`config.mk`:
```
export PLATFORM = ihp-sg13g2
export DESIGN_NAME = led_sequencer
export DESIGN_NICKNAME = d
export VERILOG_FILES = /design/src/rtl/led_seq_pkg.sv /design/src/rtl/led_sequencer_prescaler.sv /design/src/rtl/led_sequencer.sv
export SDC_FILE = /design/constraint.sdc
export NUM_CORES = 1
export LEC_CHECK = 0
export BUFFER_PORTS_ARGS = -buffer_cell sg13g2_buf_2
export CAP_MARGIN = 20
export CORE_ASPECT_RATIO = 1.1
export CORE_UTILIZATION = 65
export DETAILED_ROUTE_END_ITERATION = 8
export GPL_TIMING_DRIVEN = 1
export HOLD_SLACK_MARGIN = 0.15
export PLACE_DENSITY = 0.84
export SLEW_MARGIN = 15
export SYNTH_ARGS = -nofsm -noshare
export SYNTH_HDL_FRONTEND = slang
export SYNTH_SLANG_ARGS = --single-unit
export TNS_END_PERCENT = 50
```
`constraint.sdc`:
```
create_clock -name clk -period 4.3 [get_ports clk]
set_clock_uncertainty 0.15 [all_clocks]
set_input_delay 0.215 -clock clk [delete_from_list [all_inputs] [get_ports clk]]
set_output_delay 0.215 -clock clk [all_outputs]
set_load 0.02 [all_outputs]
```
`src/rtl/led_seq_pkg.sv`:
```
// Shared definitions for the tug-of-war LED sequencer: FSM states, LED mux
// select codes and the per-state output decode used by the sequencer.
package led_seq_pkg;

    typedef enum logic [2:0] {
        ST_IDLE      = 3'd0,
        ST_CD_ON     = 3'd1,
        ST_CD_OFF    = 3'd2,
        ST_PLAY      = 3'd3,
        ST_WIN_PAT   = 3'd4,
        ST_WIN_SCORE = 3'd5,
        ST_HOLD      = 3'd6
    } state_e;

    localparam logic [1:0] LED_OFF     = 2'd0;
    localparam logic [1:0] LED_ALL     = 2'd1;
    localparam logic [1:0] LED_SCORE   = 2'd2;
    localparam logic [1:0] LED_PATTERN = 2'd3;

    function automatic logic [1:0] led_for_state(input state_e s);
        logic [1:0] led;
        case (s)
            ST_IDLE:      led = LED_OFF;
            ST_CD_ON:     led = LED_ALL;
            ST_CD_OFF:    led = LED_OFF;
            ST_PLAY:      led = LED_SCORE;
            ST_WIN_PAT:   led = LED_PATTERN;
            ST_WIN_SCORE: led = LED_SCORE;
            ST_HOLD:      led = LED_PATTERN;
            default:      led = LED_OFF;
        endcase
        return led;
    endfunction

    function automatic logic busy_for_state(input state_e s);
        logic b;
        case (s)
            ST_CD_ON, ST_CD_OFF, ST_PLAY, ST_WIN_PAT, ST_WIN_SCORE: b = 1'b1;
            default:                                                b = 1'b0;
        endcase
        return b;
    endfunction

endpackage

```
`src/rtl/led_sequencer_prescaler.sv`:
```
// Display-phase prescaler: free-running 0..TICK_DIV-1 counter with a
// synchronous clear so every FSM phase starts from a fresh count.
module tick_prescaler #(
    parameter int TICK_DIV = 25000000
) (
    input  logic clk,
    input  logic rst_n,
    input  logic clr,
    output logic tick
);

    localparam int CW = $clog2(TICK_DIV);
    localparam logic [CW-1:0] CNT_LAST = CW'(TICK_DIV - 1);
    localparam logic [CW-1:0] CNT_ONE  = CW'(1);

    logic [CW-1:0] count_r;

    // Phase counter; wraps after the tick cycle or restarts on clear.
    always_ff @(posedge clk or negedge rst_n) begin
        if (!rst_n) begin
            count_r <= '0;
        end else if (clr || tick) begin
            count_r <= '0;
        end else begin
            count_r <= count_r + CNT_ONE;
        end
    end

    assign tick = (count_r == CNT_LAST);

endmodule

```
`src/rtl/led_sequencer.sv`:
```
// Moore FSM selecting the LED mux source: start countdown flashes, live score
// during play and a blinking win celebration, with a one-cycle go pulse.
module led_sequencer
    import led_seq_pkg::*;
#(
    parameter int TICK_DIV    = 25000000,
    parameter int FLASH_COUNT = 3,
    parameter int WIN_BLINKS  = 4
) (
    input  logic       clk,
    input  logic       rst_n,
    input  logic       start,
    input  logic       abort,
    input  logic       game_over,
    output logic [1:0] led_control,
    output logic       go,
    output logic       busy
);

    localparam int FW = $clog2(FLASH_COUNT + 1);
    localparam int BW = $clog2(WIN_BLINKS + 1);
    localparam logic [FW-1:0] FLASH_LAST = FW'(FLASH_COUNT - 1);
    localparam logic [BW-1:0] BLINK_LAST = BW'(WIN_BLINKS - 1);
    localparam logic [FW-1:0] FLASH_ONE  = FW'(1);
    localparam logic [BW-1:0] BLINK_ONE  = BW'(1);

    state_e        state_r, state_next_s;
    logic [FW-1:0] flash_cnt_r, flash_next_s;
    logic [BW-1:0] blink_cnt_r, blink_next_s;
    logic [1:0]    led_control_r;
    logic          go_r, busy_r;
    logic          tick_s, clr_s, go_next_s;

    tick_prescaler #(.TICK_DIV(TICK_DIV)) u_prescaler (
        .clk   (clk),
        .rst_n (rst_n),
        .clr   (clr_s),
        .tick  (tick_s)
    );

    // Next-state and sequence-counter decode; abort overrides everything.
    always_comb begin
        state_next_s = state_r;
        flash_next_s = flash_cnt_r;
        blink_next_s = blink_cnt_r;
        if (abort) begin
            state_next_s = ST_IDLE;
            flash_next_s = '0;
            blink_next_s = '0;
        end else begin
            case (state_r)
                ST_IDLE, ST_HOLD: begin
                    if (start) begin
                        state_next_s = ST_CD_ON;
                        flash_next_s = '0;
                    end else begin
                        state_next_s = state_r;
                    end
                end
                ST_CD_ON: begin
                    if (tick_s) state_next_s = ST_CD_OFF;
                    else        state_next_s = state_r;
                end
                ST_CD_OFF: begin
                    if (!tick_s) begin
                        state_next_s = state_r;
                    end else if (flash_cnt_r == FLASH_LAST) begin
                        state_next_s = ST_PLAY;
                    end else begin
                        state_next_s = ST_CD_ON;
                        flash_next_s = flash_cnt_r + FLASH_ONE;
                    end
                end
                ST_PLAY: begin
                    if (game_over) begin
                        state_next_s = ST_WIN_PAT;
                        blink_next_s = '0;
                    end else begin
                        state_next_s = state_r;
                    end
                end
                ST_WIN_PAT: begin
                    if (tick_s) state_next_s = ST_WIN_SCORE;
                    else        state_next_s = state_r;
                end
                ST_WIN_SCORE: begin
                    if (!tick_s) begin
                        state_next_s = state_r;
                    end else if (blink_cnt_r == BLINK_LAST) begin
                        state_next_s = ST_HOLD;
                    end else begin
                        state_next_s = ST_WIN_PAT;
                        blink_next_s = blink_cnt_r + BLINK_ONE;
                    end
                end
                default: begin
                    state_next_s = ST_IDLE;
                    flash_next_s = '0;
                    blink_next_s = '0;
                end
            endcase
        end
    end

    // Prescaler restarts with each new phase so every phase is TICK_DIV long.
    always_comb begin
        clr_s     = abort || (state_next_s != state_r);
        go_next_s = (state_r == ST_CD_OFF) && (state_next_s == ST_PLAY);
    end

    // State, counters and outputs all register from the next state together.
    always_ff @(posedge clk or negedge rst_n) begin
        if (!rst_n) begin
            state_r       <= ST_IDLE;
            flash_cnt_r   <= '0;
            blink_cnt_r   <= '0;
            led_control_r <= LED_OFF;
            go_r          <= 1'b0;
            busy_r        <= 1'b0;
        end else begin
            state_r       <= state_next_s;
            flash_cnt_r   <= flash_next_s;
            blink_cnt_r   <= blink_next_s;
            led_control_r <= led_for_state(state_next_s);
            go_r          <= go_next_s;
            busy_r        <= busy_for_state(state_next_s);
        end
    end

    assign led_control = led_control_r;
    assign go          = go_r;
    assign busy        = busy_r;

endmodule

```
* Yosys cells after proc, flatten, opt, wreduce, memory -nomap -nowiden
Index checks and enable logic that the tools add are counted.
** Cells by class
- $add $sub $neg :: 3
- Equal/unequal tests :: 24
- Multiplexer cells :: 23
- Reduce and logical (&&, ||, !) cells :: 12
** Operators with widths (number)
- $mux 3 :: 11
- $add 25x1->25 const B :: 1
- $eq 25x25->1 const B :: 1
- $mux 25 :: 1
- $eq 3x3->1 const B :: 6
- $ne 3x3->1 const B :: 6
- $pmux 3 s6 :: 1
- $eq 3x2->1 const B :: 5
- $mux 2 :: 6
- $pmux 2 s3 :: 2
- $reduce_or 5->1 :: 2
- $pmux 3 s3 :: 1
- $reduce_and 4->1 :: 2
- $eq 3x1->1 const B :: 2
- $reduce_or 2->1 :: 3
- $ne 2x1->1 const B :: 2
- $reduce_or 4->1 :: 1
- $add 3x1->3 const B :: 1
- $logic_not 3->1 :: 1
- $ne 3x3->1 :: 1
- $add 2x1->2 const B :: 1
- $eq 2x2->1 const B :: 1
- $logic_or 1x1->1 :: 2
- $logic_and 1x1->1 :: 1
- $mux 1 :: 1
** Word-level totals
- Register bits after elaboration :: 37
- Input bits :: 5
- Output and inout port bits :: 4
- Word-level logic and storage cells :: 69

* Longest topological paths before layout
Gate-level depths: netlist (run 1).
- Depth in word-level cells :: 9
- Depth in mapped cells :: 8
- Gate-level depth less buffers :: 6

* Modules after synthesis
Synthesis (run 1) repeated with hierarchy kept, for this count alone.
** Unflattened totals
- Cells, all modules :: 246
- Area, all modules :: 3980.8 um^2
** By module, submodules not included
- tick_prescaler :: times used 1, cells an instance 151, area each 2572.8 um^2, sequential area each 1224.7 um^2
- led_sequencer :: times used 1, cells an instance 95, area each 1407.9 um^2, sequential area each 587.9 um^2

* Worst setup path after synthesis (run 1)
No wires, ideal clock.
- Kind :: reg-to-reg
- Start :: reg u_prescaler.count_r[0]
- End :: reg led_control_r[0], in the netlist led_control[0]
- Library setup time :: 0.125 ns
- Data arrival time :: 1.178 ns
- Required time :: 4.025 ns
- Slack :: 2.848 ns
- Stages on the path, launching flop included :: 8
- Path buffers :: 1
- Clock period less this slack :: 1.452 ns
- Cells stage by stage :: dfrbpq_1 > and4_1 > buf_8 > nand4_1 > nor3_2 > o21ai_1 > a21o_1 > a21oi_2
** Between the ends
- Cells in the longest elaborated chain, start to end :: 7
- Elaborated cells between the ends (all ways) :: 15
- Those cells by class :: 6 x eq/ne; 7 x mux; 2 x reduce/logical
** Ends and longest elaborated chain
- start: declaration :: RTL line led_sequencer_prescaler.sv:16 : logic [CW-1:0] count_r;
- start signal: assignment :: RTL line led_sequencer_prescaler.sv:25 : count_r <= count_r + CNT_ONE;
- $eq 25x25->1 * :: RTL line led_sequencer_prescaler.sv:29 : assign tick = (count_r == CNT_LAST);
- $mux 3 (on tied branches)
- $pmux 3 s6 * :: RTL line led_sequencer.sv:51 : case (state_r)
- $mux 3 * :: RTL line led_sequencer.sv:46 : if (abort) begin
- $eq 3x2->1 / $eq 3x3->1 (equally long branches) :: RTL line led_seq_pkg.sv:22 : case (s)
- $reduce_or 2->1 (no line)
- $pmux 2 s3 * :: RTL line led_seq_pkg.sv:22
- end signal: assignment :: RTL line led_sequencer.sv:124 : led_control_r <= led_for_state(state_next_s);
- end: declaration :: RTL line led_sequencer.sv:30 : logic [1:0] led_control_r;
Mark *: on every way between the ends. The rest lies on a longest branch, timed or not.
A chain may end at the register's enable or synchronous reset.

* Worst setup path after layout (run 1)
Same ends and word-level chain as after synthesis.

==> impl_metrics.tcl, run 1 <==
set metrics [dict create \
    outcome "completed" \
    drv_fanout 0 \
    wl_per_cell_um 21.6 \
    start_kind "register" \
    path_depth 6 \
    cts.sinks 37 \
    hold_ws_ns 0.165 \
    finalSetupTns_ns 0 \
    cp_top_family "simple AND/OR/NAND/NOR gates" \
    grtUsageTotal_pct 6.87 \
    hp-class "register to register" \
    crit_path_max_fanout 7 \
    vias 1585 \
    synth_top_area_cell "dfrbpq_1" \
    drive_above_1_share_pct 8.06 \
    yosys-top-cells-area "dfrbpq_1 50%, nor2_1 7.2%, xnor2_1 6.8%" \
    p_per_area_nw_per_um2 166 \
    ys_warn_count 1 \
    cp_cell_sequence "and4_1 -> nand4_1 -> nor3_2 -> o21ai_1 -> a21o_1 -> a21oi_2" \
    first_pass_iters 4 \
    wl_mm 5.37 \
    die_h_um 113 \
    rows 20 \
    first_iter_violations 125 \
    end_kind "register" \
    reg2regPathDepth 6 \
    worst_pin_slew_ns 0.270 \
    grt_max_degree 9 \
    yosysSeqAreaShare_pct 50.0 \
    antenna_found_initial 0 \
    cts_hold_buf 2 \
    maxCapViolCount 0 \
    grt_overflow 0 \
    hold_depth 1 \
    critPathKind "register to register" \
    postLayoutCellArea_um2 3900 \
    antennaDiodeCount 0 \
    grt_pass1_wl_mm 9.12 \
    regArea_um2 1810 \
    synth_cell_types 27 \
    clk_path_buf_depth 2 \
    placed_cell_area_um2 3720 \
    cts_max_level 3 \
    setup_viol 0 \
    rsz0062_at_grt "no" \
    p_leak_uw 0.104 \
    cp.required_ns 4.25 \
    core-area_um2 5330 \
    via_per_inst 6.39 \
    drc_errors 0 \
    hold_viol_final 0 \
    io_buffers 8 \
    fp.dieArea_um2 12000 \
    final_nets 252 \
    clockRootBuffer "buf_4" \
    maxSlewViolCount 0 \
    max_freq_mhz 592 \
    start_util_pct 68.0 \
    areaGrowthSynthToFinish_pct 7.40 \
    synth_fp_nets 226 \
    synth_seq_cells 37 \
    multiInputGateArea_um2 1680 \
    ant_nets 0 \
    max_slew_margin_pct 89.2 \
    cts_tree "built" \
    fill_cells 250 \
    worstPathArrival_ns 1.64 \
    synth_area_um2 3630 \
    vdd_drop_max_mv 1.01 \
    fin_crit_ns 1.69 \
    synth_top_area_share_pct 50.0 \
    cts_setup_buffers 0 \
    setup_ws_ns 2.61 \
    numCtsBuffers 9 \
    cts_resized 0 \
    tap_cells 0 \
    io_pins 9 \
    place_congestion 0.445 \
    clk_latency_ns 0.22 \
    path_buf_inv 0 \
    crit_slowest_cell "and4_1" \
    grt_pass1_vias 1581 \
    die_w_um 106 \
    clk_pin_slew_ns 0.04 \
    hpwlAfterDp_mm 4.19 \
    finalCritPeriodShare_pct 39.3 \
    slowest_delay_ns 0.27 \
    dp_slack_ns 2.64 \
    syn_inst 221 \
    avgSynthCellArea_um2 16.4 \
]
Yosys cell counts (all sizes together):
| master | n |
|---|---|
| nand4 | 8 |
| xnor2 | 17 |
| a21o | 3 |
| xor2 | 8 |
| buf | 8 |
| and2 | 11 |
| nor4 | 4 |
| and4 | 9 |
| nand3 | 13 |
| nor3 | 7 |
| nand2b | 1 |
| nor2b | 3 |
| a221oi | 2 |
| dfrbpq | 37 |
| nand2 | 14 |
| nor2 | 36 |
| nand3b | 1 |
| o21ai | 10 |
| inv | 11 |
| a22oi | 1 |
| a21oi | 13 |
| and3 | 4 |
registers in the layout, summed over array words and instances, names as in the netlist:
signal	count
blink_cnt_r	3
led_control	2
busy	1
u_prescaler.count_r	25
go	1
flash_cnt_r	2
state_r	3
area by class of cell:
type / count / share of cell area (%)
clock buffers: 9 / 3.35
clock inverters: 3 / 0.419
inverters: 11 / 1.54
multi-input cells: 165 / 43.1
flip-flops and latches: 37 / 46.5
repair buffers: 23 / 5.12
path summary, 6_finish.rpt:
check | slack [ns] | end | start
max | 2.61 | led_control[0] | u_prescaler.count_r[0]
min | 0.16 | u_prescaler.count_r[0] | u_prescaler.count_r[0]
max reg2reg | 2.61 | led_control[0] | u_prescaler.count_r[0]
min reg2reg | 0.16 | u_prescaler.count_r[0] | u_prescaler.count_r[0]
max in group asynchronous | 3.06 | blink_cnt_r[0] | rst_n
min in group asynchronous | 0.42 | u_prescaler.count_r[13] | rst_n
layout by cell type, fill, tap and decap left out, types with 10 or more instances in the layout:
master | Yosys | layout
dfrbpq_1 | 37 | 37
a21oi_1 | 12 | 12
and2_1 | 11 | 11
xnor2_1 | 17 | 17
nor2_1 | 36 | 36
buf_1 | 5 | 13
inv_1 | 11 | 14
nand2_1 | 14 | 14
nand3_1 | 13 | 13
o21ai_1 | 10 | 10
through the flow:
step	cells	utilization [%]	power [uW]
CTS	248	73.1	650
global route	248	73.1	666
finish	248	73.1	646
global placement	234	69.7	495
floorplan	221	-	485
detailed placement	234	69.7	496
report_power, final:
group	total [uW]	switching, uW	internal (uW)
combinational	22.6	15.1	7.55
sequential	469	1.42	468
clock	154	75.1	78.6
layer usage:
layer,GRT usage (%),routed length (um),vias to the layer above
Metal1,-,-,842
Metal2,19.5,3060,702
Metal3,9.27,2040,41
Metal4,0,263,0
Metal5,0,0,-
logic make-up after synthesis:
group                  count (synthesis)  share of synthesized area, %
AO/OA/AOI/OAI                         29                          8.05
XOR/XNOR                              25                          10.0
buffers and inverters                 19                          3.80
flip-flops                            37                          50.0
AND/OR/NAND/NOR                      111                          28.2
Power figures use the tool's default switching activity.
==> run 2, diff against run 1 <==
--- a/config.mk
+++ b/config.mk
@@ -5,14 +5,15 @@
 export SDC_FILE = /design/constraint.sdc
 export NUM_CORES = 1
 export LEC_CHECK = 0
+export ABC_AREA = 1
 export BUFFER_PORTS_ARGS = -buffer_cell sg13g2_buf_2
 export CAP_MARGIN = 20
 export CORE_ASPECT_RATIO = 1.1
-export CORE_UTILIZATION = 65
+export CORE_UTILIZATION = 60
 export DETAILED_ROUTE_END_ITERATION = 8
 export GPL_TIMING_DRIVEN = 1
 export HOLD_SLACK_MARGIN = 0.15
-export PLACE_DENSITY = 0.84
+export PLACE_DENSITY = 0.78
 export SLEW_MARGIN = 15
 export SYNTH_ARGS = -nofsm -noshare
 export SYNTH_HDL_FRONTEND = slang
==> constraint.sdc (replaced) <==
create_clock -name clk -period 1.76 [get_ports clk]
set_clock_uncertainty 0.15 [all_clocks]
set_input_delay 0.088 -clock clk [delete_from_list [all_inputs] [get_ports clk]]
set_output_delay 0.088 -clock clk [all_outputs]
set_load 0.02 [all_outputs]
==> run 2 against run 1 <==
  * Combinational power rose to 2.8 times the previous value
  * Non-clock buffer count grew 20
  * Die area rose by 0.10%
  * Design area grew 0.93%
  * Synthesized cell count rose by 3.2%
  * Largest power group unchanged
==> impl_metrics.tcl, run 2 <==
set metrics [dict create \
    synth_top_area_share_pct 54.0 \
    largest-register "u_prescaler.count_r" \
    layout_commonest_cell "inv_1" \
    vdd_drop_max_mv 9.76 \
    mostFrequentLayoutCells "37 x inv_1, 34 x dfrbpq_1, 33 x nor2_1" \
    synthTopCellsByCount "37 x dfrbpq_1, 37 x nand2_1, 36 x nor2_1" \
    crit_slowest_cell "dfrbpq_2" \
    max_slew_margin_pct 90.9 \
    combPwrFrac_pct 4.0 \
    synth_top_area_cell "dfrbpq_1" \
    die_w_um 106 \
    ys_warn_count 1 \
    maxSlewViolCount 0 \
    clockRootBuffer "buf_4" \
    grtUsageTotal_pct 6.25 \
    worstPathArrival_ns 1.68 \
    synth_seq_cells 37 \
    total_power_uw 1590 \
    cp_cell_sequence "nand3_1 -> nor3_2 -> nand4_1 -> nor3_2 -> nand4_1 -> buf_2 -> nor3_2 -> nand3_1 -> nand2_1 -> nor2b_1" \
    p_clk_share_pct 23.7 \
    min_from "u_prescaler.count_r[20]" \
    stdcell_count 282 \
    clk_latency_ns 0.22 \
    seq_power_share_pct 72.3 \
    clk_pin_slew_ns 0.04 \
    grt_pass1_wl_mm 8.10 \
    io_buffers 8 \
    end_kind "register" \
    io_pins 9 \
    first_iter_violations 67 \
    place_congestion 0.484 \
    wl_mm 4.98 \
    p_per_area_nw_per_um2 405 \
    hold_ws_ns 0.151 \
    antenna_found_initial 0 \
    grt_overflow 0 \
    final_nets 286 \
    cts_max_level 3 \
    die_h_um 113 \
    p_int_uw 1360 \
    cp.required_ns 1.71 \
    p_sw_uw 227 \
    hold_depth 2 \
    cts.sinks 37 \
    r2r_start "u_prescaler.count_r[1]" \
    largest_reg_flops 25 \
    tap_cells 0 \
    avgSynthCellArea_um2 14.7 \
    antennaDiodeCount 0 \
    numCtsBuffers 9 \
    ant_nets 0 \
    critPathKind "register to register" \
    grt_pass1_vias 1541 \
    syn_inst 228 \
    core-area_um2 5330 \
    crit_path_max_fanout 4 \
    postLayoutCellArea_um2 3930 \
    switching_share_pct 14.3 \
    r2r-end "u_prescaler.count_r[24]" \
    first_pass_iters 4 \
    yosys-top-cells-area "dfrbpq_1 54%, nand2_1 8.0%, nor2_1 7.8%" \
    areaGrowthSynthToFinish_pct 17.3 \
    r2r_setup_slack_ns 0.03 \
    worst_pin_slew_ns 0.228 \
    p_leak_uw 0.105 \
    placed_cell_area_um2 3530 \
    start_util_pct 62.9 \
    drc_errors 0 \
    clk_path_buf_depth 2 \
    synth-main-ff-cell "dfrbpq_1" \
    hpwlAfterDp_mm 3.60 \
    finalCritPeriodShare_pct 98.2 \
    rsz0062_at_grt "yes" \
    hp-class "register to register" \
    yosysSeqAreaShare_pct 54.0 \
    synth_cell_types 21 \
    outcome "completed" \
    reg_top3 "u_prescaler.count_r (25), blink_cnt_r (3), state_r (3)" \
    drv_fanout 0 \
    cts_tree "built" \
    slowest_delay_ns 0.19 \
    synth_area_um2 3350 \
    whs_endpoint "u_prescaler.count_r[20]" \
    max_freq_mhz 579 \
    vias 1570 \
    fp.dieArea_um2 12100 \
    synth_fp_nets 233 \
    fill_cells 254 \
    via_per_inst 5.57 \
    drive_above_1_share_pct 15.6 \
    grt_max_degree 9 \
    setup_viol 0 \
    wl_per_cell_um 17.7 \
    path_common_cell "nor3_2" \
    maxCapViolCount 0 \
    hold_viol_final 0 \
    fin_crit_ns 1.73 \
    start_kind "register" \
    reg2regPathDepth 10 \
    post-route-util_pct 73.7 \
    rows 20 \
    dp_cells 250 \
]
-- run 2: worst max-delay path: cells and delay by family (launching register included) --
family	cells	cell delay, ns
simple gates	9	1.15
flops	1	0.19
buf+inv	1	0.12
-- run 2: area by class of cell --
class / instances / area, um2 / share of cell area (%)
sequential: 37 / 1820 / 46.2
multi-input combinational: 154 / 1370 / 34.9
timing repair buffer: 43 / 397 / 10.1
inverter: 36 / 200 / 5.07
clock buffer: 9 / 131 / 3.32
clock inverter: 3 / 16.3 / 0.415
-- run 2: how the worst max path moves through the flow --
stage          cells after the start  slack, ns                    from                      end
2_1_floorplan                     10       0.12  u_prescaler.count_r[0]  u_prescaler.count_r[21]
3_3_place_gp                      10       0.06  u_prescaler.count_r[0]           blink_cnt_r[1]
3_5_place_dp                      10       0.04  u_prescaler.count_r[0]           blink_cnt_r[2]
4_1_cts                           10       0.03  u_prescaler.count_r[0]           blink_cnt_r[1]
5_1_grt                           10      -0.11  u_prescaler.count_r[1]  u_prescaler.count_r[24]
6_report                          10       0.03  u_prescaler.count_r[1]  u_prescaler.count_r[24]
-- run 2: power groups by stage --
| stage | Sequential, uW | Combinational, uW | Clock (uW) |
|---|---|---|---|
| 2_1_floorplan | 1170 | 24.4 | 0 |
| 3_3_place_gp | 1160 | 54.0 | 0 |
| 3_5_place_dp | 1160 | 54.0 | 0 |
| 4_1_cts | 1150 | 61.5 | 388 |
| 5_1_grt | 1150 | 70.6 | 416 |
| 6_report | 1150 | 63.6 | 377 |
-- run 2: logic make-up after synthesis --
family | count (synthesis) | share of synthesized area, %
DFF | 37 | 54.0
and+or+nand+nor | 127 | 31.9
xor gates and xnor gates | 4 | 1.73
buffers and inverters | 37 | 6.17
AOI/OAI and AO/OA | 23 | 6.22
-- run 2: what timing repair did --
action,4_1_cts,5_1_grt
setup endpoints to repair,0,34
endpoints found under the hold margin,31,0
hold buffers,6,0
resized for setup,0,17
setup buffers,0,14
-- run 2: per-layer routing --
metal	GRT usage (%)	up-vias	routed length, um
Metal5	0	-	0
Metal4	0.244	0	136
Metal3	9.36	30	1950
Metal2	16.2	677	2890
Metal1	-	863	-
-- run 2: per-stage QoR --
step	setup TNS, ns	worst slack, ns
2_1_floorplan	0	0.119
3_3_place_gp	0	0.0576
3_5_place_dp	0	0.0396
4_1_cts	0	0.0254
5_1_grt	-0.912	-0.115
6_report	0	0.0324
==> run 3, diff against run 2 <==
--- a/config.mk
+++ b/config.mk
@@ -17,5 +17,6 @@
 export SLEW_MARGIN = 15
 export SYNTH_ARGS = -nofsm -noshare
 export SYNTH_HDL_FRONTEND = slang
+export SYNTH_HIERARCHICAL = 1
 export SYNTH_SLANG_ARGS = --single-unit
 export TNS_END_PERCENT = 50
==> run 3 against run 2 <==
  * The flow now finishes with violations (negative setup slack)
  * Sequential power about the same
  * Largest power group unchanged
  * Clock power increased by 2%
  * Routed wire length up 25%
  * Non-clock buffer count rose by 30
  * Area after synthesis rose by 3.4%
  * Global-route usage is 0.48 points higher
==> impl_metrics.tcl, run 3 <==
set metrics [dict create \
    fp.dieArea_um2 12300 \
    setup_ws_ns -0.140 \
    p_clk_share_pct 23.2 \
    synthTopCellsByCount "40 x nor2_1, 37 x dfrbpq_1, 36 x inv_1" \
    place_congestion 0.491 \
    cp_top_family "simple AND/OR/NAND/NOR gates" \
    clockRootBuffer "buf_4" \
    synth_area_um2 3470 \
    largest-register "u_prescaler/count_r" \
    via_per_inst 5.74 \
    tap_cells 0 \
    rsz0062_at_grt "yes" \
    hpwlAfterDp_mm 3.68 \
    path_common_cell "nor3_2" \
    crit_slowest_cell "dfrbpq_1" \
    mostFrequentLayoutCells "51 x buf_1, 36 x nor2_1, 35 x inv_1" \
    combPwrFrac_pct 6.9 \
    yosys-top-cells-area "dfrbpq_1 52%, nor2_1 8.4%, nor3_1 6.0%" \
    dp_slack_ns -0.0921 \
    largest_reg_flops 25 \
    first_iter_violations 158 \
    wl_mm 6.22 \
    dp_cells 272 \
    setup_viol 24 \
    start_kind "register" \
    worst_pin_slew_ns 0.211 \
    finalSetupTns_ns -1.76 \
    wl_metal4_um 330 \
    cts.sinks 37 \
    drc_errors 0 \
    p_per_area_nw_per_um2 372 \
    grt_overflow 0 \
    maxCapViolCount 0 \
    synth_cell_types 25 \
    p_sw_uw 258 \
    r2r_start "u_prescaler/count_r[2]" \
    die_h_um 115 \
    whs_endpoint "flash_cnt_r[1]" \
    crit_path_max_fanout 4 \
    layout_commonest_cell "buf_1" \
    wirelength_metal2_mm 3.48 \
    r2r_setup_slack_ns -0.14 \
    grt_pass1_vias 1667 \
    io_pins 9 \
    hp-class "register to register" \
    synth-main-ff-cell "dfrbpq_1" \
    maxSlewViolCount 0 \
    synth_top_area_cell "dfrbpq_1" \
    avgSynthCellArea_um2 14.9 \
    r2r-end "u_prescaler/count_r[24]" \
    cts_tree "built" \
    grtUsageTotal_pct 6.73 \
    syn_inst 233 \
    core-area_um2 5440 \
    worstPathArrival_ns 1.86 \
    hold_ws_ns 0.170 \
    stdcell_count 315 \
    hold_depth 2 \
    cp.required_ns 1.72 \
    wl_per_cell_um 19.7 \
    ys_warn_count 4 \
    max_slew_margin_pct 91.6 \
    clk_latency_ns 0.22 \
    first_pass_iters 4 \
    slowest_delay_ns 0.20 \
    synth_fp_nets 238 \
    min_from "flash_cnt_r[1]" \
    drv_fanout 0 \
    clk_path_buf_depth 2 \
    synth_top_area_share_pct 52.2 \
    p_int_uw 1400 \
    fin_crit_ns 1.90 \
    final_nets 319 \
    antennaDiodeCount 0 \
    path_buf_inv 3 \
    vdd_drop_max_mv 4.54 \
    synth_seq_cells 37 \
    cp_cell_sequence "inv_1 -> nor3_2 -> buf_2 -> nand4_1 -> nor3_2 -> nand3_1 -> nor3_2 -> nand3_1 -> buf_1 -> nor3_2 -> nand2_2 -> nand2b_2 -> nor2b_2" \
    ant_nets 0 \
    die_w_um 108 \
    rows 20 \
    cts_max_level 3 \
    numCtsBuffers 9 \
    seq_power_share_pct 70.0 \
    hold_viol_final 0 \
    antenna_found_initial 0 \
    clk_pin_slew_ns 0.04 \
    finalCritPeriodShare_pct 108 \
    drive_above_1_share_pct 25.4 \
    end_kind "register" \
    wl_metal3_mm 2.40 \
    yosysSeqAreaShare_pct 52.2 \
    outcome "complete, but fails checks" \
    critPathKind "register to register" \
    violations "negative setup slack" \
    switching_share_pct 15.6 \
    io_buffers 8 \
    areaGrowthSynthToFinish_pct 28.1 \
    reg2regPathDepth 13 \
    p_leak_uw 0.0915 \
    start_util_pct 63.7 \
    max_freq_mhz 526 \
    vias 1808 \
    reg_top3 "u_prescaler/count_r (25), blink_cnt_r (3), state_r (3)" \
    yosysMostFrequentCell "nor2_1" \
    grt_max_degree 9 \
    grt_pass1_wl_mm 9.06 \
]
run 3: cell count changes in the layout (fill, tap and decap cells not counted), moves of 5 or more:
cell	delta
nor3_1	-17
nand3_1	+10
buf_1	+28
nor3_2	+22
nand2_1	-8
o21ai_1	-5
run 3: routing by layer:
layer   part of all wire (%)  vias to the layer above  GRT usage [%]
Metal5                  0.18                        -              0
Metal4                   5.3                        2              0
Metal3                    39                       53           10.0
Metal2                    56                      815           17.8
Metal1                     -                      938              -
run 3: power by group through the flow:
stage	combinational [uW]	sequential, uW	clock [uW]
after detailed placement	74.6	1170	0
after global placement	73.9	1170	0
after CTS	104	1160	384
after global routing	123	1160	418
final	114	1160	383
after floorplan	48.1	1170	0
run 3: metrics by stage:
stage	util (%)	instance area, um2	power [uW]
2_1_floorplan	-	3490	1220
3_3_place_gp	69.1	3760	1240
3_5_place_dp	69.1	3760	1240
4_1_cts	77.2	4200	1640
5_1_grt	81.7	4450	1700
6_report	81.7	4450	1650
run 3: final cells by class:
cell class | count | area (um2)
Inverter | 38 | 221
Clock inverter | 3 | 16.3
Clock buffer | 9 | 131
Sequential cell | 37 | 1820
Timing Repair Buffer | 73 | 679
Fill cell | 205 | 998
Multi-Input combinational cell | 155 | 1580
run 3: repair_timing:
| item | in CTS | in global routing |
|---|---|---|
| pin swaps | 12 | 9 |
| endpoints found under the setup margin | 22 | 33 |
| hold buffers | 6 | 0 |
| setup buffers | 4 | 21 |
| gates cloned | 0 | 0 |
| endpoints found under the hold margin | 31 | 0 |
| resized for setup | 27 | 17 |
run 3: cell families (layout without fill, tap and decap cells):
family	Yosys count	count (layout)	share of synthesized area, %
compound gates	13	13	3.40
buf+inv	41	123	7.79
xor+xnor	3	3	1.26
flops	37	37	52.2
simple gates	139	139	35.3
run 3: tightest hold or removal path, stage by stage (launching register included):
cell	delay (ns)
dfrbpq_1	0.20
nand3_1	0.05
o21ai_1	0.04
run 3: how the worst max path moves through the flow:
| stage | from | to | slack [ns] | depth (start not counted) |
|---|---|---|---|---|
| finish | u_prescaler/count_r[2] | u_prescaler/count_r[24] | -0.14 | 13 |
| global route | u_prescaler/count_r[2] | u_prescaler/count_r[4] | -0.29 | 20 |
| CTS | u_prescaler/count_r[11] | u_prescaler/count_r[19] | -0.08 | 15 |
| detailed placement | u_prescaler/count_r[12] | u_prescaler/count_r[20] | -0.09 | 15 |
| global placement | u_prescaler/count_r[11] | u_prescaler/count_r[6] | -0.01 | 15 |
| floorplan | u_prescaler/count_r[0] | u_prescaler/count_r[24] | -0.01 | 11 |
